Note: the PDK is modified. The flow below ran on ASAP7 with modified .lib files, in which the cells' delays, pin capacitances and power were randomly rescaled. The results are therefore not those of the original ASAP7. The other PDK files (.lef, .gds, wire RC) are unchanged.

<file path="src/rtl/apb_req_arbiter.sv">
// apb_req_arbiter: shares one APB master port among NUM_REQ local requesters.
// Round-robin arbitration in IDLE, then one SETUP and one or more ACCESS cycles.
// ACCESS ends on pready, or after TIMEOUT cycles without pready (TIMEOUT=0 never
// times out). Each transfer returns exactly one tagged response pulse.
// Ports:
//   pclk, preset          clock, asynchronous active-low reset
//   req_valid/write       per-requester request and direction
//   req_addr/wdata        per-requester 16-bit payload, requester i at [16i+15:16i]
//   req_ready             combinational one-hot accept strobe (IDLE only)
//   rsp_valid/id/rdata/error  registered response, valid is a one-cycle pulse
//   paddr/pwdata/pwrite/psel/penable  registered APB master outputs
//   prdata/pready/perror  APB slave returns
module apb_req_arbiter #(
    parameter int unsigned NUM_REQ = 4,
    parameter int unsigned TIMEOUT = 16,
    parameter int unsigned ID_W    = $clog2(NUM_REQ)
) (
    input  logic                  pclk,
    input  logic                  preset,
    input  logic [NUM_REQ-1:0]    req_valid,
    input  logic [NUM_REQ-1:0]    req_write,
    input  logic [NUM_REQ*16-1:0] req_addr,
    input  logic [NUM_REQ*16-1:0] req_wdata,
    output logic [NUM_REQ-1:0]    req_ready,
    output logic                  rsp_valid,
    output logic [ID_W-1:0]       rsp_id,
    output logic [15:0]           rsp_rdata,
    output logic                  rsp_error,
    output logic [15:0]           paddr,
    output logic [15:0]           pwdata,
    output logic                  pwrite,
    output logic                  psel,
    output logic                  penable,
    input  logic [15:0]           prdata,
    input  logic                  pready,
    input  logic                  perror
);

    localparam int unsigned DW    = 16;
    localparam int unsigned IDX_W = $clog2(NUM_REQ);
    localparam int unsigned CNT_W = (TIMEOUT < 2) ? 1 : $clog2(TIMEOUT + 1);

    typedef enum logic [1:0] {
        S_IDLE   = 2'd0,
        S_SETUP  = 2'd1,
        S_ACCESS = 2'd2
    } state_e;

    state_e             state_q, state_d;
    logic [IDX_W-1:0]   last_q, last_d;
    logic [CNT_W-1:0]   cnt_q, cnt_d;
    logic [DW-1:0]      paddr_q, paddr_d, pwdata_q, pwdata_d;
    logic               pwrite_q, pwrite_d, psel_q, psel_d, penable_q, penable_d;
    logic               rsp_valid_q, rsp_valid_d, rsp_error_q, rsp_error_d;
    logic [ID_W-1:0]    rsp_id_q, rsp_id_d;
    logic [DW-1:0]      rsp_rdata_q, rsp_rdata_d;

    logic [DW-1:0]      addr_arr  [NUM_REQ];
    logic [DW-1:0]      wdata_arr [NUM_REQ];
    logic [IDX_W-1:0]   gnt_idx;
    logic               gnt_any;

    // Unpack the flat payload buses into per-requester words.
    for (genvar g = 0; g < NUM_REQ; g++) begin : g_unpack
        assign addr_arr[g]  = req_addr[g*DW +: DW];
        assign wdata_arr[g] = req_wdata[g*DW +: DW];
    end

    // Round-robin search starting one past the last winner.
    always_comb begin
        int unsigned idx;
        idx     = 0;
        gnt_idx = '0;
        gnt_any = 1'b0;
        for (int unsigned k = 0; k < NUM_REQ; k++) begin
            idx = (32'(last_q) + 32'd1 + k) % NUM_REQ;
            if (!gnt_any && req_valid[IDX_W'(idx)]) begin
                gnt_any = 1'b1;
                gnt_idx = IDX_W'(idx);
            end
        end
    end

    // Accept strobe is forced low while reset is asserted.
    always_comb begin
        req_ready = '0;
        if (preset && (state_q == S_IDLE) && gnt_any) begin
            req_ready[gnt_idx] = 1'b1;
        end
    end

    // Next-state and registered-output computation.
    always_comb begin
        state_d     = state_q;
        last_d      = last_q;
        cnt_d       = cnt_q;
        paddr_d     = paddr_q;
        pwdata_d    = pwdata_q;
        pwrite_d    = pwrite_q;
        psel_d      = psel_q;
        penable_d   = penable_q;
        rsp_valid_d = 1'b0;
        rsp_id_d    = rsp_id_q;
        rsp_rdata_d = rsp_rdata_q;
        rsp_error_d = rsp_error_q;

        case (state_q)
            S_IDLE: begin
                if (gnt_any) begin
                    paddr_d   = addr_arr[gnt_idx];
                    pwdata_d  = wdata_arr[gnt_idx];
                    pwrite_d  = req_write[gnt_idx];
                    rsp_id_d  = ID_W'(gnt_idx);
                    last_d    = gnt_idx;
                    psel_d    = 1'b1;
                    penable_d = 1'b0;
                    cnt_d     = '0;
                    state_d   = S_SETUP;
                end
            end
            S_SETUP: begin
                penable_d = 1'b1;
                state_d   = S_ACCESS;
            end
            S_ACCESS: begin
                if (pready) begin
                    rsp_valid_d = 1'b1;
                    rsp_rdata_d = pwrite_q ? '0 : prdata;
                    rsp_error_d = perror;
                    psel_d      = 1'b0;
                    penable_d   = 1'b0;
                    state_d     = S_IDLE;
                end else if ((TIMEOUT != 0) && (cnt_q == CNT_W'(TIMEOUT - 1))) begin
                    // This is the TIMEOUT-th ACCESS cycle without pready.
                    rsp_valid_d = 1'b1;
                    rsp_rdata_d = '0;
                    rsp_error_d = 1'b1;
                    psel_d      = 1'b0;
                    penable_d   = 1'b0;
                    state_d     = S_IDLE;
                end else begin
                    cnt_d = cnt_q + CNT_W'(1);
                end
            end
            default: begin
                state_d = S_IDLE;
            end
        endcase
    end

    // State and output registers; reset drops any in-flight transfer.
    always_ff @(posedge pclk or negedge preset) begin
        if (!preset) begin
            state_q     <= S_IDLE;
            last_q      <= IDX_W'(NUM_REQ - 1);
            cnt_q       <= '0;
            paddr_q     <= '0;
            pwdata_q    <= '0;
            pwrite_q    <= 1'b0;
            psel_q      <= 1'b0;
            penable_q   <= 1'b0;
            rsp_valid_q <= 1'b0;
            rsp_id_q    <= '0;
            rsp_rdata_q <= '0;
            rsp_error_q <= 1'b0;
        end else begin
            state_q     <= state_d;
            last_q      <= last_d;
            cnt_q       <= cnt_d;
            paddr_q     <= paddr_d;
            pwdata_q    <= pwdata_d;
            pwrite_q    <= pwrite_d;
            psel_q      <= psel_d;
            penable_q   <= penable_d;
            rsp_valid_q <= rsp_valid_d;
            rsp_id_q    <= rsp_id_d;
            rsp_rdata_q <= rsp_rdata_d;
            rsp_error_q <= rsp_error_d;
        end
    end

    assign paddr     = paddr_q;
    assign pwdata    = pwdata_q;
    assign pwrite    = pwrite_q;
    assign psel      = psel_q;
    assign penable   = penable_q;
    assign rsp_valid = rsp_valid_q;
    assign rsp_id    = rsp_id_q;
    assign rsp_rdata = rsp_rdata_q;
    assign rsp_error = rsp_error_q;

endmodule

</file>
<file path="config.mk">
export PLATFORM = asap7
export DESIGN_NAME = apb_req_arbiter
export DESIGN_NICKNAME = d
export VERILOG_FILES = /design/src/rtl/apb_req_arbiter.sv
export SDC_FILE = /design/constraint.sdc
export NUM_CORES = 1
export LEC_CHECK = 0
export BC_NLDM_LIB_FILES = /design/modified/asap7sc7p5t_AO_RVT_FF_nldm_211120.lib /design/modified/asap7sc7p5t_INVBUF_RVT_FF_nldm_220122.lib /design/modified/asap7sc7p5t_OA_RVT_FF_nldm_211120.lib /design/modified/asap7sc7p5t_SIMPLE_RVT_FF_nldm_211120.lib /design/modified/asap7sc7p5t_SEQ_RVT_FF_nldm_220123.lib
export BUFFER_PORTS_ARGS = -buffer_cell BUFx2_ASAP7_75t_R
export CAP_MARGIN = 10
export CORE_UTILIZATION = 35
export CORNER = BC
export CTS_CLUSTER_SIZE = 28
export DETAILED_ROUTE_END_ITERATION = 7
export PLACE_DENSITY_LB_ADDON = 0.1
export SKIP_LAST_GASP = 1
export SYNTH_ARGS = -nofsm -noshare
export SYNTH_HDL_FRONTEND = slang
export SYNTH_SLANG_ARGS = --single-unit
</file>
<file path="constraint.sdc">
# times in ps, capacitances in fF
create_clock -name pclk -period 825 [get_ports pclk]
set_clock_uncertainty 10 [all_clocks]
set_input_delay 165 -clock pclk [delete_from_list [all_inputs] [get_ports pclk]]
set_output_delay 165 -clock pclk [all_outputs]
set_load 5 [all_outputs]
</file>
<file path="asap7_excerpts/config.mk">
# Excerpt of asap7/config.mk
# The design's config.mk overrides what is set with ?=.
export DONT_USE_CELLS          = *x1p*_ASAP7* *xp*_ASAP7*
export DONT_USE_CELLS          += SDF* ICG*
export IO_PLACER_H             ?= M4
export IO_PLACER_V             ?= M5
export MIN_ROUTING_LAYER       ?= M2
export MIN_CLK_ROUTING_LAYER   ?= M4
export MAX_ROUTING_LAYER       ?= M7
</file>
<file path="asap7_excerpts/tech.lef">
# Excerpt of asap7/lef/asap7_tech_1x_201209.lef
LAYER M2
  TYPE ROUTING ;
  DIRECTION HORIZONTAL ;
  WIDTH 0.018 ;
  PITCH 0.045 0.036 ;
END M2
LAYER M3
  TYPE ROUTING ;
  DIRECTION VERTICAL ;
  PITCH 0.036 ;
  WIDTH 0.018 ;
END M3
LAYER M4
  TYPE ROUTING ;
  DIRECTION HORIZONTAL ;
  PITCH 0.048 ;
  WIDTH 0.024 ;
END M4
LAYER M5
  TYPE ROUTING ;
  DIRECTION VERTICAL ;
  PITCH 0.048 ;
  WIDTH 0.024 ;
END M5
LAYER M6
  TYPE ROUTING ;
  DIRECTION HORIZONTAL ;
  PITCH 0.064 ;
  WIDTH 0.032 ;
END M6
LAYER M7
  TYPE ROUTING ;
  DIRECTION VERTICAL ;
  PITCH 0.064 ;
  WIDTH 0.032 ;
  TYPE ROUTING ;
  DIRECTION VERTICAL ;
END M7
# Excerpt of asap7/lef/asap7sc7p5t_28_R_1x_220121a.lef
SITE asap7sc7p5t
  CLASS CORE ;
  SIZE 0.054 BY 0.270 ;
END asap7sc7p5t
</file>
<file path="asap7_excerpts/setRC.tcl">
# Excerpt of asap7/setRC.tcl
# Resistance in kohm and capacitance in fF, per um of wire. Final timing uses extracted values instead.
set_layer_rc -layer M2 -resistance 4.62311E-02 -capacitance 1.84542E-01
set_layer_rc -layer M3 -resistance 3.63251E-02 -capacitance 1.53955E-01
set_layer_rc -layer M4 -resistance 2.03083E-02 -capacitance 1.89434E-01
set_layer_rc -layer M5 -resistance 1.93005E-02 -capacitance 1.71593E-01
set_layer_rc -layer M6 -resistance 1.18619E-02 -capacitance 1.76146E-01
set_layer_rc -layer M7 -resistance 1.25311E-02 -capacitance 1.47030E-01
set_wire_rc -signal -resistance 3.23151E-02 -capacitance 1.73323E-01
set_wire_rc -clock -resistance 5.13971E-02 -capacitance 1.44549E-01
</file>
<file path="asap7_excerpts/modified/cells.lib">
/* Modified .lib (not the original ASAP7 values) */
/* Excerpt of the modified library that the flow read. It holds, for a selection of cell families,
   the type with the most total area after synthesis of run 1. It also covers part of the worst
   setup path after layout of run 1. Some of that path's arcs have their delay table, with only the
   index points near the path's slews and loads. Further tables are examples, with their first few
   index points only. All files have the units and conditions of the first. Everything else is left
   out. */
/* /design/modified/asap7sc7p5t_AO_RVT_FF_nldm_211120.lib (modified) */
library (asap7sc7p5t_AO_RVT_FF_nldm_211120) {
  delay_model : table_lookup;
  capacitive_load_unit (1,ff);
  leakage_power_unit : "1pW";
  time_unit : "1ps";
  voltage_unit : "1V";
  nom_voltage : 0.77;
  lu_table_template (delay_template_7x7_x1) {
    variable_1 : input_net_transition;
    variable_2 : total_output_net_capacitance;
  }
  power_lut_template (power_template_7x7_x1) {
    variable_1 : input_transition_time;
    variable_2 : total_output_net_capacitance;
  }
  cell (AO221x1_ASAP7_75t_R) {
    area : 0.1458;
    leakage_power () {
      value : 51.2385;
    }
    pin (Y) {
      direction : output;
      function : "(A1 * A2) + (B1 * B2) + (C)";
      timing () {
        related_pin : "A1";
        timing_sense : positive_unate;
        timing_type : combinational;
        cell_rise (delay_template_7x7_x1) {
          index_1 ("5, 10");
          index_2 ("0.72, 1.44");
          values ( \
            "25.6651, 28.9587", \
            "27.3907, 30.6887" \
          );
        }
      }
      internal_power () {
        related_pin : "C";
        when : "(!A1 * !A2 * !B1 * !B2)";
        rise_power (power_template_7x7_x1) {
          index_1 ("5, 10, 20");
          index_2 ("0.72, 1.44, 2.88");
          values ( \
            "0.177138, 0.184234, 0.192118", \
            "0.171942, 0.178706, 0.184909", \
            "0.166531, 0.169551, 0.17602" \
          );
        }
      }
    }
    pin (A1) {
      direction : input;
      capacitance : 0.40903;
    }
    pin (A2) {
      direction : input;
      capacitance : 0.382365;
    }
    pin (B1) {
      direction : input;
      capacitance : 0.444939;
    }
    pin (B2) {
      direction : input;
      capacitance : 0.419317;
    }
    pin (C) {
      direction : input;
      capacitance : 0.416841;
    }
  }
}
/* /design/modified/asap7sc7p5t_INVBUF_RVT_FF_nldm_220122.lib (modified) */
library (asap7sc7p5t_INVBUF_RVT_FF_nldm_211120) {
  lu_table_template (delay_template_7x7_x1) {
    variable_1 : input_net_transition;
    variable_2 : total_output_net_capacitance;
  }
  cell (BUFx2_ASAP7_75t_R) {
    area : 0.0729;
    leakage_power () {
      value : 88.7182;
    }
    pin (Y) {
      direction : output;
      function : "A";
      timing () {
        related_pin : "A";
        timing_sense : positive_unate;
        timing_type : combinational;
        cell_fall (delay_template_7x7_x1) {
          index_1 ("5, 10, 20");
          index_2 ("2.88, 5.76, 11.52");
          values ( \
            "30.8989, 38.4536, 52.1987", \
            "34.1453, 41.642, 55.383", \
            "40.3512, 47.8532, 61.5107" \
          );
        }
      }
    }
    pin (A) {
      direction : input;
      capacitance : 0.467404;
    }
  }
  cell (INVx1_ASAP7_75t_R) {
    area : 0.04374;
    leakage_power () {
      value : 36.8563;
    }
    pin (Y) {
      direction : output;
      function : "!A";
    }
    pin (A) {
      direction : input;
      capacitance : 0.786273;
    }
  }
  cell (INVx4_ASAP7_75t_R) {
    area : 0.08748;
    pin (Y) {
      direction : output;
      function : "!A";
      timing () {
        related_pin : "A";
        timing_sense : negative_unate;
        timing_type : combinational;
        cell_fall (delay_template_7x7_x1) {
          index_1 ("160, 320");
          index_2 ("23.04, 46.08");
          values ( \
            "69.5336, 105.249", \
            "89.1609, 136.849" \
          );
        }
      }
    }
    pin (A) {
      direction : input;
      capacitance : 2.9823;
    }
  }
}
/* /design/modified/asap7sc7p5t_OA_RVT_FF_nldm_211120.lib (modified) */
library (asap7sc7p5t_OA_RVT_FF_nldm_211120) {
  lu_table_template (delay_template_7x7_x1) {
    variable_1 : input_net_transition;
    variable_2 : total_output_net_capacitance;
  }
  power_lut_template (power_template_7x7_x1) {
    variable_1 : input_transition_time;
    variable_2 : total_output_net_capacitance;
  }
  cell (OA31x2_ASAP7_75t_R) {
    area : 0.2187;
    leakage_power () {
      value : 105.556;
    }
    pin (Y) {
      direction : output;
      function : "(A1 * B1) + (A2 * B1) + (A3 * B1)";
      timing () {
        related_pin : "A1";
        timing_sense : positive_unate;
        timing_type : combinational;
        cell_rise (delay_template_7x7_x1) {
          index_1 ("5, 10");
          index_2 ("1.44, 2.88, 5.76");
          values ( \
            "26.3139, 29.8024, 35.64", \
            "27.9694, 31.4704, 37.2981" \
          );
        }
      }
      internal_power () {
        related_pin : "B1";
        when : "(!A1 * !A2 * A3)";
        rise_power (power_template_7x7_x1) {
          index_1 ("5, 10");
          index_2 ("1.44, 2.88");
          values ( \
            "0.273638, 0.282248", \
            "0.26914, 0.277605" \
          );
        }
      }
    }
    pin (A1) {
      direction : input;
      capacitance : 0.869405;
    }
    pin (A2) {
      direction : input;
      capacitance : 0.873238;
    }
    pin (A3) {
      direction : input;
      capacitance : 1.03123;
    }
    pin (B1) {
      direction : input;
      capacitance : 0.494986;
    }
  }
}
/* /design/modified/asap7sc7p5t_SIMPLE_RVT_FF_nldm_211120.lib (modified) */
library (asap7sc7p5t_SIMPLE_RVT_FF_nldm_250407) {
  lu_table_template (delay_template_7x7) {
    variable_1 : input_net_transition;
    variable_2 : total_output_net_capacitance;
  }
  cell (AND4x1_ASAP7_75t_R) {
    area : 0.10206;
    cell_leakage_power : 66.3254;
    leakage_power () {
      value : 66.3254;
    }
    pin (Y) {
      direction : output;
      function : "(A * B * C * D)";
      timing () {
        related_pin : "D";
        timing_sense : positive_unate;
        timing_type : combinational;
        cell_fall (delay_template_7x7) {
          index_1 ("80, 160");
          index_2 ("0.72, 1.44, 2.88");
          values ( \
            "32.0668, 34.6973, 39.1493", \
            "41.6693, 44.5928, 49.2705" \
          );
        }
      }
    }
    pin (A) {
      direction : input;
      capacitance : 0.611559;
    }
    pin (B) {
      direction : input;
      capacitance : 0.570889;
    }
    pin (C) {
      direction : input;
      capacitance : 0.569263;
    }
    pin (D) {
      direction : input;
      capacitance : 0.585952;
    }
  }
  cell (NAND2x1_ASAP7_75t_R) {
    area : 0.08748;
    cell_leakage_power : 48.195;
    leakage_power () {
      value : 48.195;
    }
    pin (Y) {
      direction : output;
      function : "(!A) + (!B)";
    }
    pin (A) {
      direction : input;
      capacitance : 1.00345;
    }
    pin (B) {
      direction : input;
      capacitance : 1.00491;
    }
  }
  cell (NAND3x2_ASAP7_75t_R) {
    area : 0.2916;
    pin (Y) {
      direction : output;
      function : "(!A) + (!B) + (!C)";
      timing () {
        related_pin : "C";
        timing_sense : negative_unate;
        timing_type : combinational;
        cell_rise (delay_template_7x7) {
          index_1 ("20, 40, 80");
          index_2 ("23.04, 46.08, 92.16");
          values ( \
            "57.2163, 95.8384, 172.936", \
            "66.0178, 104.665, 181.728", \
            "83.6536, 122.367, 199.404" \
          );
        }
      }
    }
    pin (A) {
      direction : input;
      capacitance : 2.68872;
    }
    pin (B) {
      direction : input;
      capacitance : 2.62347;
    }
    pin (C) {
      direction : input;
      capacitance : 2.43409;
    }
  }
  cell (NOR2x1_ASAP7_75t_R) {
    area : 0.08748;
    cell_leakage_power : 44.9554;
    leakage_power () {
      value : 44.9554;
    }
    pin (Y) {
      direction : output;
      function : "(!A * !B)";
      timing () {
        related_pin : "A";
        timing_sense : negative_unate;
        timing_type : combinational;
        cell_rise (delay_template_7x7) {
          index_1 ("5, 10");
          index_2 ("0.72, 1.44, 2.88");
          values ( \
            "11.189, 14.3042, 20.3972", \
            "13.1988, 16.4134, 22.5369" \
          );
        }
      }
    }
    pin (A) {
      direction : input;
      capacitance : 1.19838;
    }
    pin (B) {
      direction : input;
      capacitance : 1.21461;
    }
  }
  cell (OR3x1_ASAP7_75t_R) {
    area : 0.08748;
    cell_leakage_power : 80.0874;
    leakage_power () {
      value : 80.0874;
    }
    pin (Y) {
      direction : output;
      function : "(A) + (B) + (C)";
    }
    pin (A) {
      direction : input;
      capacitance : 0.607936;
    }
    pin (B) {
      direction : input;
      capacitance : 0.570264;
    }
    pin (C) {
      direction : input;
      capacitance : 0.601029;
    }
  }
  cell (OR4x1_ASAP7_75t_R) {
    area : 0.10206;
    pin (Y) {
      direction : output;
      function : "(A) + (B) + (C) + (D)";
      timing () {
        related_pin : "B";
        timing_sense : positive_unate;
        timing_type : combinational;
        cell_fall (delay_template_7x7) {
          index_1 ("40, 80");
          index_2 ("1.44, 2.88, 5.76, 11.52");
          values ( \
            "50.1474, 57.2613, 69.2339, 90.3201", \
            "59.2956, 66.5872, 78.8027, 100.33" \
          );
        }
      }
    }
    pin (A) {
      direction : input;
      capacitance : 0.610945;
    }
    pin (B) {
      direction : input;
      capacitance : 0.57069;
    }
    pin (C) {
      direction : input;
      capacitance : 0.569471;
    }
    pin (D) {
      direction : input;
      capacitance : 0.586312;
    }
  }
  cell (TIEHIx1_ASAP7_75t_R) {
    area : 0.04374;
    cell_leakage_power : 0.812955;
    leakage_power () {
      value : 0.812955;
    }
    pin (H) {
      direction : output;
      function : "1";
    }
  }
}
/* /design/modified/asap7sc7p5t_SEQ_RVT_FF_nldm_220123.lib (modified) */
library (asap7sc7p5t_SEQ_RVT_FF_nldm_220123) {
  lu_table_template (delay_template_7x7) {
    variable_1 : input_net_transition;
    variable_2 : total_output_net_capacitance;
  }
  power_lut_template (passive_power_template_7x1) {
    variable_1 : input_transition_time;
  }
  cell (DFFASRHQNx1_ASAP7_75t_R) {
    area : 0.37908;
    leakage_power () {
      value : 213.552;
    }
    pin (QN) {
      direction : output;
      function : "IQN";
      timing () {
        related_pin : "CLK";
        timing_sense : non_unate;
        timing_type : rising_edge;
        cell_rise (delay_template_7x7) {
          index_1 ("5, 10, 20");
          index_2 ("0.72, 1.44, 2.88");
          values ( \
            "43.2244, 47.3567, 54.1773", \
            "44.997, 49.1412, 55.9651", \
            "48.1652, 52.3098, 59.1331" \
          );
        }
      }
    }
    pin (CLK) {
      direction : input;
      capacitance : 0.457868;
      internal_power () {
        when : "(!D * !RESETN * !SETN * !QN)";
        rise_power (passive_power_template_7x1) {
          index_1 ("5, 10");
          values ( \
            "0.29436, 0.290101" \
          );
        }
      }
    }
    pin (D) {
      direction : input;
      capacitance : 0.56732;
    }
    pin (RESETN) {
      direction : input;
      capacitance : 0.730647;
    }
    pin (SETN) {
      direction : input;
      capacitance : 1.05966;
    }
    ff (IQN,IQNN) {
      clear : "!SETN";
      clocked_on : "CLK";
      next_state : "!D";
      preset : "!RESETN";
    }
  }
}
</file>
# results with the modified .lib
Yosys cells after proc, flatten, opt, wreduce, memory -nomap -nowiden
Cells that the tools add are included.
Widths: inputs -> output; s select.
{"block": "classes", "addsub": 5, "n_lt_le_gt_ge": 7, "eq_ne": 7, "mux": 49, "bitwise_logic": 1, "n_reduce_logical": 19}
{"operator": "$mux 16", "count": 7}
{"operator": "$bmux 16 s2", "count": 2}
{"operator": "$mux 1", "count": 19}
{"operator": "$lt 2x3->1 const B", "count": 5}
{"operator": "$mux 5", "count": 3}
{"operator": "$mux 2", "count": 7}
{"operator": "$bmux 1 s2", "count": 5}
{"operator": "$pmux 5 s2", "count": 1}
{"operator": "$logic_and 1x1->1", "count": 6}
{"operator": "$ne 2x2->1 const B", "count": 3}
{"operator": "$pmux 2 s3", "count": 1}
{"operator": "$reduce_and 2->1", "count": 3}
{"operator": "$reduce_and 3->1", "count": 2}
{"operator": "$add 5x1->5 const B", "count": 1}
{"operator": "$eq 5x4->1 const B", "count": 1}
{"operator": "$add 2x1->2 const B", "count": 2}
{"operator": "$add 2x2->2 const B", "count": 2}
{"operator": "$mux 4", "count": 1}
{"operator": "$reduce_and 4->1", "count": 1}
{"operator": "$reduce_bool 2->1", "count": 2}
{"operator": "$ge 3x3->1 const B", "count": 1}
{"operator": "$logic_not 1->1", "count": 3}
{"operator": "$ne 3x3->1 const B", "count": 1}
{"operator": "$not 2->3", "count": 1}
{"operator": "8 further kinds", "count": 8}
{"block": "totals", "regBits": 64, "in_bits": 156, "output_inout_bits": 59, "wordCells": 100}

Longest topological paths before layout
Gate-level depths: netlist of run 1.
{"block": "depth", "word_depth": 18, "mapped_depth": 8, "depth_no_buf": 6}

Worst setup path before layout of run 1
OpenSTA, ideal clock, no wires.
{"block": "synth_path", "kind": "input -> output", "startpoint": "input req_valid[1]", "endpoint": "output req_ready[0]", "arrival_ps": 382.7, "required_time_ps": 650.0, "setup_slack_ps": 267.3, "stages": 6, "n_path_buf": 2, "path_cell_list": "BUFx4f -> OR4x1 -> NAND3x2 -> INVx4 -> BUFx2 -> AND3x1"}
{"block": "synth_via", "elab_chain_len": 17, "elab_cells_between_ends": 29, "classes_between": "order compare (2); mux (19); reduce/logical (8)"}
{"item": "from (decl)", "line_no": "20", "source": "input logic [NUM_REQ-1:0] req_valid,"}
{"item": "$bmux 1 s2", "line_no": "77", "source": "if (!gnt_any && req_valid[IDX_W'(idx)]) begin"}
{"item": "$mux 1 (implied by the code)", "line_no": "77"}
{"item": "$mux 1", "line_no": "77"}
{"item": "$logic_not 1->1", "line_no": "77"}
{"item": "$logic_and 1x1->1", "line_no": "77"}
{"item": "$mux 1", "line_no": "77"}
{"item": "$logic_not 1->1", "line_no": "77"}
{"item": "$logic_and 1x1->1", "line_no": "77"}
{"item": "$mux 1", "line_no": "77"}
{"item": "$logic_not 1->1", "line_no": "77"}
{"item": "$logic_and 1x1->1", "line_no": "77"}
{"item": "$mux 2", "line_no": "77"}
{"item": "$lt 2x3->1 (implied by the code) / $ge 2x1->1 (equally long branches)", "line_no": "88", "source": "req_ready[gnt_idx] = 1'b1;"}
{"item": "$logic_and 1x1->1 (implied by the code)", "line_no": "88"}
{"item": "$mux 1 (implied by the code)", "line_no": "88"}
{"item": "$demux 1 s2", "line_no": "88"}
{"item": "$mux 4 *", "line_no": "87", "source": "if (preset && (state_q == S_IDLE) && gnt_any) begin"}
{"item": "to (decl)", "line_no": "24", "source": "output logic [NUM_REQ-1:0] req_ready,"}
Mark *: on every way between the ends. The rest lies on a longest branch, timed or not. The select of a mux whose other input is x is not followed.

Worst setup path after layout of run 1
{"block": "layout_path", "startpoint": "input req_valid[1]", "endpoint": "output req_ready[1]"}
Same word-level chain as after synthesis.

The excerpt's cells in the synthesized netlist of run 1
{"cell": "DFFASRHQNx1", "count": 64, "area_um2": 24.261}
{"cell": "OA31x2", "count": 40, "area_um2": 8.748}
{"cell": "AO221x1", "count": 28, "area_um2": 4.082}
{"cell": "AND4x1", "count": 34, "area_um2": 3.470}
{"cell": "INVx1", "count": 69, "area_um2": 3.018}
{"cell": "BUFx2", "count": 32, "area_um2": 2.333}
{"cell": "NAND2x1", "count": 11, "area_um2": 0.962}
{"cell": "OR3x1", "count": 4, "area_um2": 0.350}
{"cell": "NAND3x2", "count": 1, "area_um2": 0.292}
{"cell": "NOR2x1", "count": 2, "area_um2": 0.175}
{"cell": "OR4x1", "count": 1, "area_um2": 0.102}
{"cell": "INVx4", "count": 1, "area_um2": 0.087}
{"cell": "TIEHIx1", "count": 1, "area_um2": 0.044}
{"cell": "other types (20)", "count": 172, "area_um2": 18.415}
{"cell": "total", "count": 460, "area_um2": 66.339}

Cell delays on the worst setup path of the routed design of run 1
With extracted wires. A load is pins plus wire; the timer also models wire resistance, so a delay can differ from the table's value at that load.
{"block": "layout_path_start", "kind": "input -> output", "input_arrival_ps": 165.0}
{"cell": "BUFx2", "pins": "A -> Y", "edge_in_out": "fall -> fall", "wire_delay_in_ps": 0.0, "in_slew_ps": 0.1, "fanout": 9, "load_cap_fF": 7.23, "arc_delay_ps": 38.3}
{"cell": "OR4x1", "pins": "B -> Y", "edge_in_out": "fall -> fall", "wire_delay_in_ps": 1.1, "in_slew_ps": 43.5, "fanout": 2, "load_cap_fF": 3.04, "arc_delay_ps": 58.6}
{"cell": "NAND3x2", "pins": "C -> Y", "edge_in_out": "fall -> rise", "wire_delay_in_ps": 0.3, "in_slew_ps": 33.7, "fanout": 45, "load_cap_fF": 38.62, "arc_delay_ps": 83.1}
{"cell": "INVx4", "pins": "A -> Y", "edge_in_out": "rise -> fall", "wire_delay_in_ps": 11.4, "in_slew_ps": 176.3, "fanout": 37, "load_cap_fF": 30.74, "arc_delay_ps": 81.6}
{"cell": "AND4x1", "pins": "D -> Y", "edge_in_out": "fall -> fall", "wire_delay_in_ps": 5.4, "in_slew_ps": 122.4, "fanout": 1, "load_cap_fF": 0.89, "arc_delay_ps": 37.8}
{"cell": "BUFx2", "pins": "A -> Y", "edge_in_out": "fall -> fall", "wire_delay_in_ps": 0.1, "in_slew_ps": 11.7, "fanout": 1, "load_cap_fF": 5.23, "arc_delay_ps": 41.0}
{"block": "layout_capture", "arrival_ps": 524.4, "required_time_ps": 650.0, "setup_slack_ps": 125.6}

# results with the modified .lib
==> run_results.csv, run 1 <==
group,metric,value,unit
cts,clockBufferDepth,2,
detailed_routing,route.detailed.wl_per_inst,2.43,um
place,dp_hpwl,1420,um
critical_path,critical_path_depth,6,
critical_path,reg2reg_depth,6,
global_routing,grt_pass1_vias,5518,
final_layout,mostFrequentLayoutCell,"BUFx2",
critical_path,end_kind,"output pin",
place,pre_cts_slack,131,ps
floorplanning,core_area,185,um^2
cts,clkSinkCount,64,
detailed_routing,vias,5839,
floorplanning,dieWidth,15.8,um
yosys,synth_area,66.3,um^2
timing,drv_slew,0,
job,max_cap_violations,0,
global_routing,grt_max_degree,46,
cts,insertion_delay,96,ps
final_layout,layout_common_cells,"BUFx2 (213), INVx1 (69), DFFASRHQNx1 (64), TIEHIx1 (64), OA21x2 (43)",
critical_path,worst_path_max_delay_cell,"NAND3x2",
critical_path,path_common_cell,"BUFx2",
yosys,synth.avg_cell_area,0.144,um^2
timing,fmax,1430,MHz
yosys,ys_warn_count,1,
timing,post-route-min-period,699,ps
timing,relSlewSlack,18.8,%
worst_hold_path,worstHoldPathType,"reg2reg",
timing,finalSetupTns,0,ps
timing,period_share,84.8,%
final_layout,nets,860,
yosys,ys_ff_latch,64,
detailed_routing,drtAntennaViolNets,0,
cts,htreeDepth,3,
cts,postCtsHoldBufs,0,
final_layout,insertedDiodeCount,0,
floorplanning,ios,215,
global_routing,grt_use_m3,16.8,%
critical_path,r2r-end,"paddr[0]",
floorplanning,num_rows,50,
cts,cts_resized,0,
critical_path,timing.rr.start,"last_q[1]",
global_routing,grt_busiest_layer,"M2",
worst_hold_path,worstHoldStart,"rsp_id[1]",
power_and_ir_drop,power_density,10700,nW/um^2
final_layout,final_core_util,46.6,%
timing,final.setup.worst_slack,126,ps
timing,holdWs,35.8,ps
critical_path,r2r_setup_slack,364,ps
worst_hold_path,whs_path_depth,1,
yosys,synthTopCellsByArea,"DFFASRHQNx1 (37%), OA31x2 (13%), OA21x2 (6.6%), AO221x1 (6.2%), OA22x2 (5.9%)",
outcome,status,"finished, final reports clean",
final_layout,drive_gt1_share,50.4,%
final_layout,design_area,86.2,um^2
yosys,synth_top_area_share,36.6,%
timing,finalHoldViolations,0,
floorplanning,die_y,15.8,um
power_and_ir_drop,p_leak,37.9,nW
cts,cts_made_buffers,9,
place,io_buffers,214,
timing,rsz0062_at_grt,"no",
critical_path,worst-setup-path-type,"in2out",
global_routing,overflow,0,
worst_hold_path,hold_end,"rsp_id[1]",
yosys,synth.distinct_cells,33,
critical_path,worst-endpoint-required,650,ps
timing,finalSetupViolations,0,
detailed_routing,via_per_inst,7.22,
detailed_routing,finalWirelength,1960,um
floorplanning,die-area,249,um^2
place,dpl-instance-area,84.1,um^2
detailed_routing,drtIter0Drc,182,
critical_path,path_cells,"BUFx2, OR4x1, NAND3x2, INVx4, AND4x1, BUFx2",
floorplanning,initial_core_util,35.8,%
global_routing,grt_pass1_wl,2890,um
final_layout,area_growth,29.9,%
cts,root_buffer,"BUFx4",
cts,clk_pin_slew,30,ps
cts,cts_tree,"built",
detailed_routing,drtPass1Iterations,4,
critical_path,crit_family,"simple AND/OR/NAND/NOR gates",
global_routing,use_m2,21.4,%
timing,tightest_slew,260,ps
critical_path,cp.arrival,524,ps
yosys,synth_seq_area_share,36.6,%
power_and_ir_drop,vdd_drop_max,2180,uV
critical_path,critPathBufInv,3,
critical_path,crit_fanout,45,
yosys,synth_largest_area_cell,"DFFASRHQNx1",
global_routing,grt_util_all_layers,9.34,%
critical_path,cp_slowest_stage_delay,83,ps
yosys,synthCells,460,
detailed_routing,drc,0,
critical_path,crit_start,"req_valid[1]",
global_routing,grt_use_m4,3.85,%
critical_path,start_kind,"primary input",
cts,cts_setup_buffers,0,
place,gp_congestion,0.576,
## layer usage
metal | vias up | wire, um
M7 | - | 0
M6 | 0 | 0
M5 | 0 | 146
M4 | 132 | 209
M3 | 459 | 840
M2 | 3117 | 764
M1 | 2131 | -
## where the power goes
group          internal [mW]  leakage, nW  switching [mW]
logic                  0.317         27.9           0.286
clock network         0.0691         1.74          0.0415
registers              0.175         8.22          0.0355
## metrics by stage
| stage | total power, mW | instances |
|---|---|---|
| CTS | 0.927 | 809 |
| global placement | 0.813 | 793 |
| detailed placement | 0.816 | 793 |
| finish | 0.924 | 809 |
| floorplan | 0.697 | 523 |
| global route | 0.955 | 809 |
## registers in the layout, indices dropped and copies added (netlist names)
register,cells
cnt_q,5
last_q,2
paddr,16
penable,1
psel,1
pwdata,16
pwrite,1
rsp_error,1
rsp_id,2
rsp_rdata,16
rsp_valid,1
state_q,2
## Yosys cell counts (all sizes together)
library cell  number
AND4              34
DFFASRHQN         64
OA22              27
NOR2               2
AO221             28
OA21              43
AOI221             1
AOI211             1
BUF               47
NAND2             11
AND3              23
AO21              29
NAND3              1
AOI21              2
OAI21              5
AO31               1
NOR3               1
INV               71
OR2                3
AO22               2
AO32              11
AND2               5
TIEHI              1
OR4                1
OA31              40
OR3                4
OA211              2
## how the worst max path moves through the flow
stage                         endpoint  slack, ps
after detailed placement  req_ready[1]        131
after floorplan           req_ready[0]        267
final                     req_ready[1]        126
after global placement    req_ready[1]        136
after global routing      req_ready[1]        109
after CTS                 req_ready[1]        130
## logic make-up (layout without fill, tap and decap cells)
kind of cell | after synthesis | after routing | synth area share (%)
other | 1 | 64 | 0.0659
DFF | 64 | 64 | 36.6
buffers and inverters | 118 | 304 | 10.4
and+or+nand+nor | 85 | 85 | 12.4
AOI/OAI and AO/OA | 192 | 192 | 40.5
## final cells by class
type | count | area (um^2)
clock buffers | 14 | 1.91
clock inverters | 2 | 0.146
fillers | 1046 | 99.0
inverters | 71 | 3.16
multi-input cells | 277 | 35.1
flip-flops and latches | 64 | 24.3
well taps | 100 | 2.92
tie cells | 64 | 2.80
repair buffers | 217 | 15.9
No activity file was read; power rests on OpenSTA's default activity.
==> inputs of run 2 (changes only) <==
ABC_AREA = 1   (was unset)
clock period = 650 ps   (was 825 ps; I/O delays follow)
# results with the modified .lib
==> run_results.csv, run 2 <==
group,metric,value,unit
timing,final.setup.worst_slack,24.3,ps
final_layout,mostFrequentLayoutCell,"BUFx2",
floorplanning,core_area,225,um^2
detailed_routing,via_per_inst,6.61,
detailed_routing,drtAntennaViolNets,0,
detailed_routing,drtIter0Drc,105,
timing,drv_slew,0,
detailed_routing,drtPass1Iterations,4,
global_routing,grt_max_degree,43,
yosys,ys_async_sr_fraction,100,%
final_layout,drive_gt1_share,31.7,%
global_routing,overflow,0,
timing,finalSetupTns,0,ps
worst_hold_path,whs_path_depth,1,
critical_path,start_kind,"flip-flop",
critical_path,crit_fanout,15,
final_layout,final_core_util,44.9,%
worst_hold_path,worstHoldStart,"cnt_q[2]",
cts,root_buffer,"BUFx4",
global_routing,grt_pass1_wl,3340,um
timing,finalHoldViolations,0,
yosys,synth.avg_cell_area,0.132,um^2
floorplanning,die_y,17.1,um
global_routing,grt_util_all_layers,8.79,%
outcome,status,"finished, final reports clean",
yosys,ys.flop_type,"DFFASRHQNx1",
place,gp_congestion,0.547,
detailed_routing,route.detailed.wl_per_inst,2.14,um
critical_path,r2r-end,"cnt_q[0]",
yosys,synth_seq_area_share,30.2,%
cts,clkSinkCount,64,
floorplanning,die-area,294,um^2
yosys,synth_most_common_cell,"OAI21x1",
detailed_routing,finalWirelength,2100,um
cts,htreeDepth,3,
yosys,synth_top_area_share,30.2,%
critical_path,timing.rr.start,"last_q[0]",
floorplanning,num_rows,55,
cts,insertion_delay,95,ps
timing,fmax,1600,MHz
yosys,synthCells,609,
worst_hold_path,worstHoldPathType,"reg2reg",
floorplanning,dieWidth,17.1,um
yosys,synthTopCellsByArea,"DFFASRHQNx1 (30%), OAI21x1 (15%), NAND3x1 (14%), NAND2x1 (11%), AOI21x1 (10%)",
timing,post-route-min-period,626,ps
critical_path,reg2reg_depth,11,
detailed_routing,vias,6481,
cts,cts_tree,"built",
final_layout,nets,1022,
critical_path,worst-endpoint-required,510,ps
yosys,synth.distinct_cells,27,
critical_path,cp.arrival,486,ps
global_routing,grt_pass1_vias,6445,
timing,relSlewSlack,35.3,%
place,pre_cts_slack,80.8,ps
timing,rsz0062_at_grt,"no",
cts,cts_made_buffers,9,
detailed_routing,drc,0,
yosys,synth_area,80.3,um^2
floorplanning,ios,215,
cts,postCtsHoldBufs,0,
place,dpl-instance-area,98.5,um^2
final_layout,design_area,101,um^2
job,max_cap_violations,0,
timing,tightest_slew,207,ps
critical_path,r2r_setup_slack,156,ps
yosys,ys_warn_count,1,
place,dp_hpwl,1620,um
critical_path,worst-setup-path-type,"reg2out",
final_layout,area_growth,25.6,%
final_layout,insertedDiodeCount,0,
worst_hold_path,hold_end,"cnt_q[2]",
floorplanning,initial_core_util,35.8,%
final_layout,layout_common_cells,"BUFx2 (214), OAI21x1 (106), NAND2x1 (97), INVx1 (72), AOI21x1 (71)",
timing,period_share,96.3,%
cts,clockBufferDepth,2,
cts,clk_pin_slew,31,ps
place,io_buffers,214,
timing,finalSetupViolations,0,
critical_path,end_kind,"output pin",
yosys,ys_ff_latch,64,
yosys,synth_largest_area_cell,"DFFASRHQNx1",
yosys,synth_common_cells,"OAI21x1 (106), NAND2x1 (100), INVx1 (73)",
## run 2: changes by cell type after synthesis, sizes merged, moves of 28 or more
cell   delta
AND4     -32
OAI21   +101
NAND3    +68
AO221    -28
OA21     -39
AOI21    +69
NAND2    +90
OA31     -40
## run 2: what timing repair did
action	in CTS	in global routing
endpoints found under the hold margin	0	0
setup endpoints to repair	1	2
resized for setup	1	1
setup buffers	0	2
## run 2: how the worst max path moves through the flow
stage / from / to / slack, ps / cells past startpoint
2_1_floorplan: req_valid[2] / req_ready[1] / 111 / 11
3_3_place_gp: req_valid[2] / req_ready[3] / 86 / 11
3_5_place_dp: req_valid[2] / req_ready[3] / 81 / 11
4_1_cts: last_q[0] / req_ready[3] / 5 / 9
5_1_grt: last_q[0] / req_ready[3] / 1 / 10
6_report: last_q[0] / req_ready[3] / 24 / 9
## run 2: kinds of logic (layout without fill, tap and decap cells)
| group | count (synthesis) | in the layout | share of synthesized area (%) |
|---|---|---|---|
| and+or+nand+nor | 210 | 210 | 29.3 |
| other | 1 | 64 | 0.0545 |
| DFF | 64 | 64 | 30.2 |
| xor gates and xnor gates | 2 | 2 | 0.399 |
| AOI/OAI and AO/OA | 206 | 206 | 29.1 |
| buffers and inverters | 126 | 325 | 10.9 |
## run 2: metal layers
| layer | global-route usage (%) | routed length, um | share of wire [%] | vias to the layer above |
|---|---|---|---|---|
| M1 | - | - | - | 2458 |
| M4 | 3.21 | 162 | 7.7 | 143 |
| M3 | 16.4 | 970 | 46 | 376 |
| M6 | 0 | 0 | 0 | 0 |
| M2 | 20.3 | 838 | 40 | 3504 |
| M7 | 0 | 0 | 0 | - |
| M5 | 3.31 | 129 | 6.1 | 0 |
## run 2: stage by stage
step	hold WS, ps	instances
6_report	35.8	981
5_1_grt	36.6	981
4_1_cts	36.0	979
3_5_place_dp	35.8	963
3_3_place_gp	35.3	963
2_1_floorplan	34.0	672
## run 2: critical path, stage by stage, from the launching register on
cell and delay [ps]:
DFFASRHQNx1 66, BUFx6f 45, XNOR2x2 52, NAND2x1 22
AOI211x1 36, NAND2x1 27, NAND2x2 14, INVx3 33
AND5x1 42, BUFx2 45
## run 2: cell type report
cell class | instances | area, um^2
flip-flops and latches | 64 | 24.3
clock inverters | 3 | 0.190
fillers | 1245 | 124
inverters | 75 | 3.34
repair buffers | 234 | 17.7
clock buffers | 13 | 1.95
tie cells | 64 | 2.80
well taps | 110 | 3.21
multi-input cells | 418 | 47.4
Power of run 2 is not shown: default switching activity piles up to over one toggle a cycle in this logic, so the estimate is an artifact.
==> inputs of run 3 (changes only) <==
--- a/config.mk
+++ b/config.mk
@@ -9,6 +9,5 @@
 export BC_NLDM_LIB_FILES = /design/modified/asap7sc7p5t_AO_RVT_FF_nldm_211120.lib /design/modified/asap7sc7p5t_INVBUF_RVT_FF_nldm_220122.lib /design/modified/asap7sc7p5t_OA_RVT_FF_nldm_211120.lib /design/modified/asap7sc7p5t_SIMPLE_RVT_FF_nldm_211120.lib /design/modified/asap7sc7p5t_SEQ_RVT_FF_nldm_220123.lib
 export BUFFER_PORTS_ARGS = -buffer_cell BUFx2_ASAP7_75t_R
-export CAP_MARGIN = 10
-export CORE_UTILIZATION = 35
+export CORE_UTILIZATION = 50
 export CORNER = BC
 export CTS_CLUSTER_SIZE = 28
==> constraint.sdc (replaced) <==
# times in ps, capacitances in fF
create_clock -name pclk -period 650 [get_ports pclk]
set_clock_uncertainty 10 [all_clocks]
set_input_delay 97.5 -clock pclk [delete_from_list [all_inputs] [get_ports pclk]]
set_output_delay 97.5 -clock pclk [all_outputs]
set_load 5 [all_outputs]
# results with the modified .lib
==> run_results.csv, run 3 (same netlist as run 2, synthesis figures left out) <==
group,metric,value,unit
critical_path,crit_fanout,18,
cts,root_buffer,"BUFx4",
cts,cts_tree,"built",
cts,insertion_delay,98,ps
detailed_routing,finalWirelength,1950,um
critical_path,reg2reg_depth,13,
place,io_buffers,214,
cts,htreeDepth,3,
place,gp_congestion,0.614,
final_layout,final_core_util,63.7,%
detailed_routing,wl_m4,248,um
timing,final.setup.worst_slack,55.2,ps
detailed_routing,drtPass1Iterations,4,
critical_path,crit_start,"last_q[0]",
timing,post-route-min-period,595,ps
job,max_cap_violations,0,
outcome,status,"finished, final reports clean",
final_layout,seq_area,24.3,um^2
final_layout,insertedDiodeCount,0,
critical_path,timing.rr.start,"last_q[0]",
critical_path,critPathCapture,"req_ready[3]",
global_routing,grt_util_all_layers,11.2,%
floorplanning,core_area,157,um^2
global_routing,grt_pass1_vias,6211,
critical_path,cp.arrival,487,ps
final_layout,multi_input_area,47.4,um^2
timing,finalSetupViolations,0,
final_layout,mostFrequentLayoutCell,"BUFx2",
cts,clkSinkCount,64,
detailed_routing,vias,6514,
place,dp_hpwl,1510,um
timing,drv_slew,0,
floorplanning,dieWidth,14.7,um
critical_path,end_kind,"output pin",
critical_path,start_kind,"flip-flop",
cts,clk_pin_slew,37,ps
detailed_routing,drtIter0Drc,119,
critical_path,r2r_setup_slack,142,ps
floorplanning,die-area,215,um^2
global_routing,overflow,0,
detailed_routing,dr_wl_m3,859,um
floorplanning,num_rows,46,
detailed_routing,drtAntennaViolNets,0,
detailed_routing,m2Wirelength,714,um
final_layout,fin_cells,962,
detailed_routing,route.detailed.wl_per_inst,2.03,um
global_routing,grt_pass1_wl,3080,um
floorplanning,initial_core_util,51.2,%
detailed_routing,drc,0,
timing,tightest_slew,203,ps
critical_path,worst-setup-path-type,"reg2out",
place,dp_cells,942,
timing,period_share,91.5,%
global_routing,grt_max_degree,46,
timing,finalHoldViolations,0,
final_layout,area_growth,24.5,%
timing,finalSetupTns,0,ps
final_layout,drive_gt1_share,31.7,%
final_layout,nets,1021,
cts,clockBufferDepth,2,
floorplanning,ios,215,
worst_hold_path,worstHoldPathType,"in2reg",
critical_path,r2r-end,"pwdata[1]",
detailed_routing,via_per_inst,6.77,
place,pre_cts_slack,109,ps
critical_path,worst-endpoint-required,543,ps
floorplanning,die_y,14.7,um
timing,fmax,1680,MHz
cts,cts_made_buffers,9,
final_layout,n_fill_cell,885,
timing,relSlewSlack,36.5,%
final_layout,layout_common_cells,"BUFx2 (214), OAI21x1 (106), NAND2x1 (97), INVx1 (71), AOI21x1 (71)",
timing,rsz0062_at_grt,"no",
run 3: worst max-delay path, cell delays in order, from the launching register on:
cell and delay (ps):
DFFASRHQNx1 75, BUFx3 52, NAND2x1 19, OAI21x1 16, NAND2x1 17, NAND2x1 18, AOI211x1 30, NAND2x1 18
NAND2x2 46, AND5x1 46, BUFx2 43
run 3: per-layer routing:
metal	up-vias	global-route usage (%)	part of all wire (%)
M1	2456	-	-
M2	3480	26.1	37
M3	456	19.9	44
M4	122	4.60	13
M5	0	4.85	6.6
M6	0	0	0
M7	-	0	0
run 3: worst min-delay path by stage:
| stage | endpoint | from | slack [ps] | cells after the start |
|---|---|---|---|---|
| floorplan | cnt_q[2] | cnt_q[2] | 34 | 1 |
| finish | rsp_rdata[9] | prdata[9] | 20 | 3 |
| global route | rsp_rdata[5] | prdata[5] | 10 | 3 |
| detailed placement | cnt_q[2] | cnt_q[2] | 35 | 1 |
| global placement | cnt_q[2] | cnt_q[2] | 35 | 1 |
| CTS | rsp_rdata[5] | prdata[5] | 15 | 3 |
run 3: cell type report:
| type | count | area share [%] |
|---|---|---|
| multi-input combinational | 418 | 47.4 |
| tap | 92 | 2.68 |
| inverter | 75 | 3.35 |
| sequential | 64 | 24.3 |
| clock buffer | 11 | 1.56 |
| timing repair buffer | 233 | 17.5 |
| clock inverter | 5 | 0.438 |
| tie | 64 | 2.80 |
run 3: timing repair:
| item | 4_1_cts | 5_1_grt |
|---|---|---|
| endpoints found under the setup margin | 1 | 1 |
| hold endpoints to repair | 4 | 0 |
| hold buffers | 1 | 0 |
| resized for setup | 1 | 0 |
| setup buffers | 0 | 3 |
run 3: metrics by stage:
| step | hold slack [ps] | instance area [um^2] |
|---|---|---|
| after floorplan | 34.0 | 83.1 |
| after global placement | 34.9 | 97.6 |
| after detailed placement | 35.4 | 97.6 |
| after CTS | 15.4 | 99.7 |
| after global routing | 10.2 | 100 |
| final | 19.5 | 100 |
Power of run 3 is left out for the same reason.
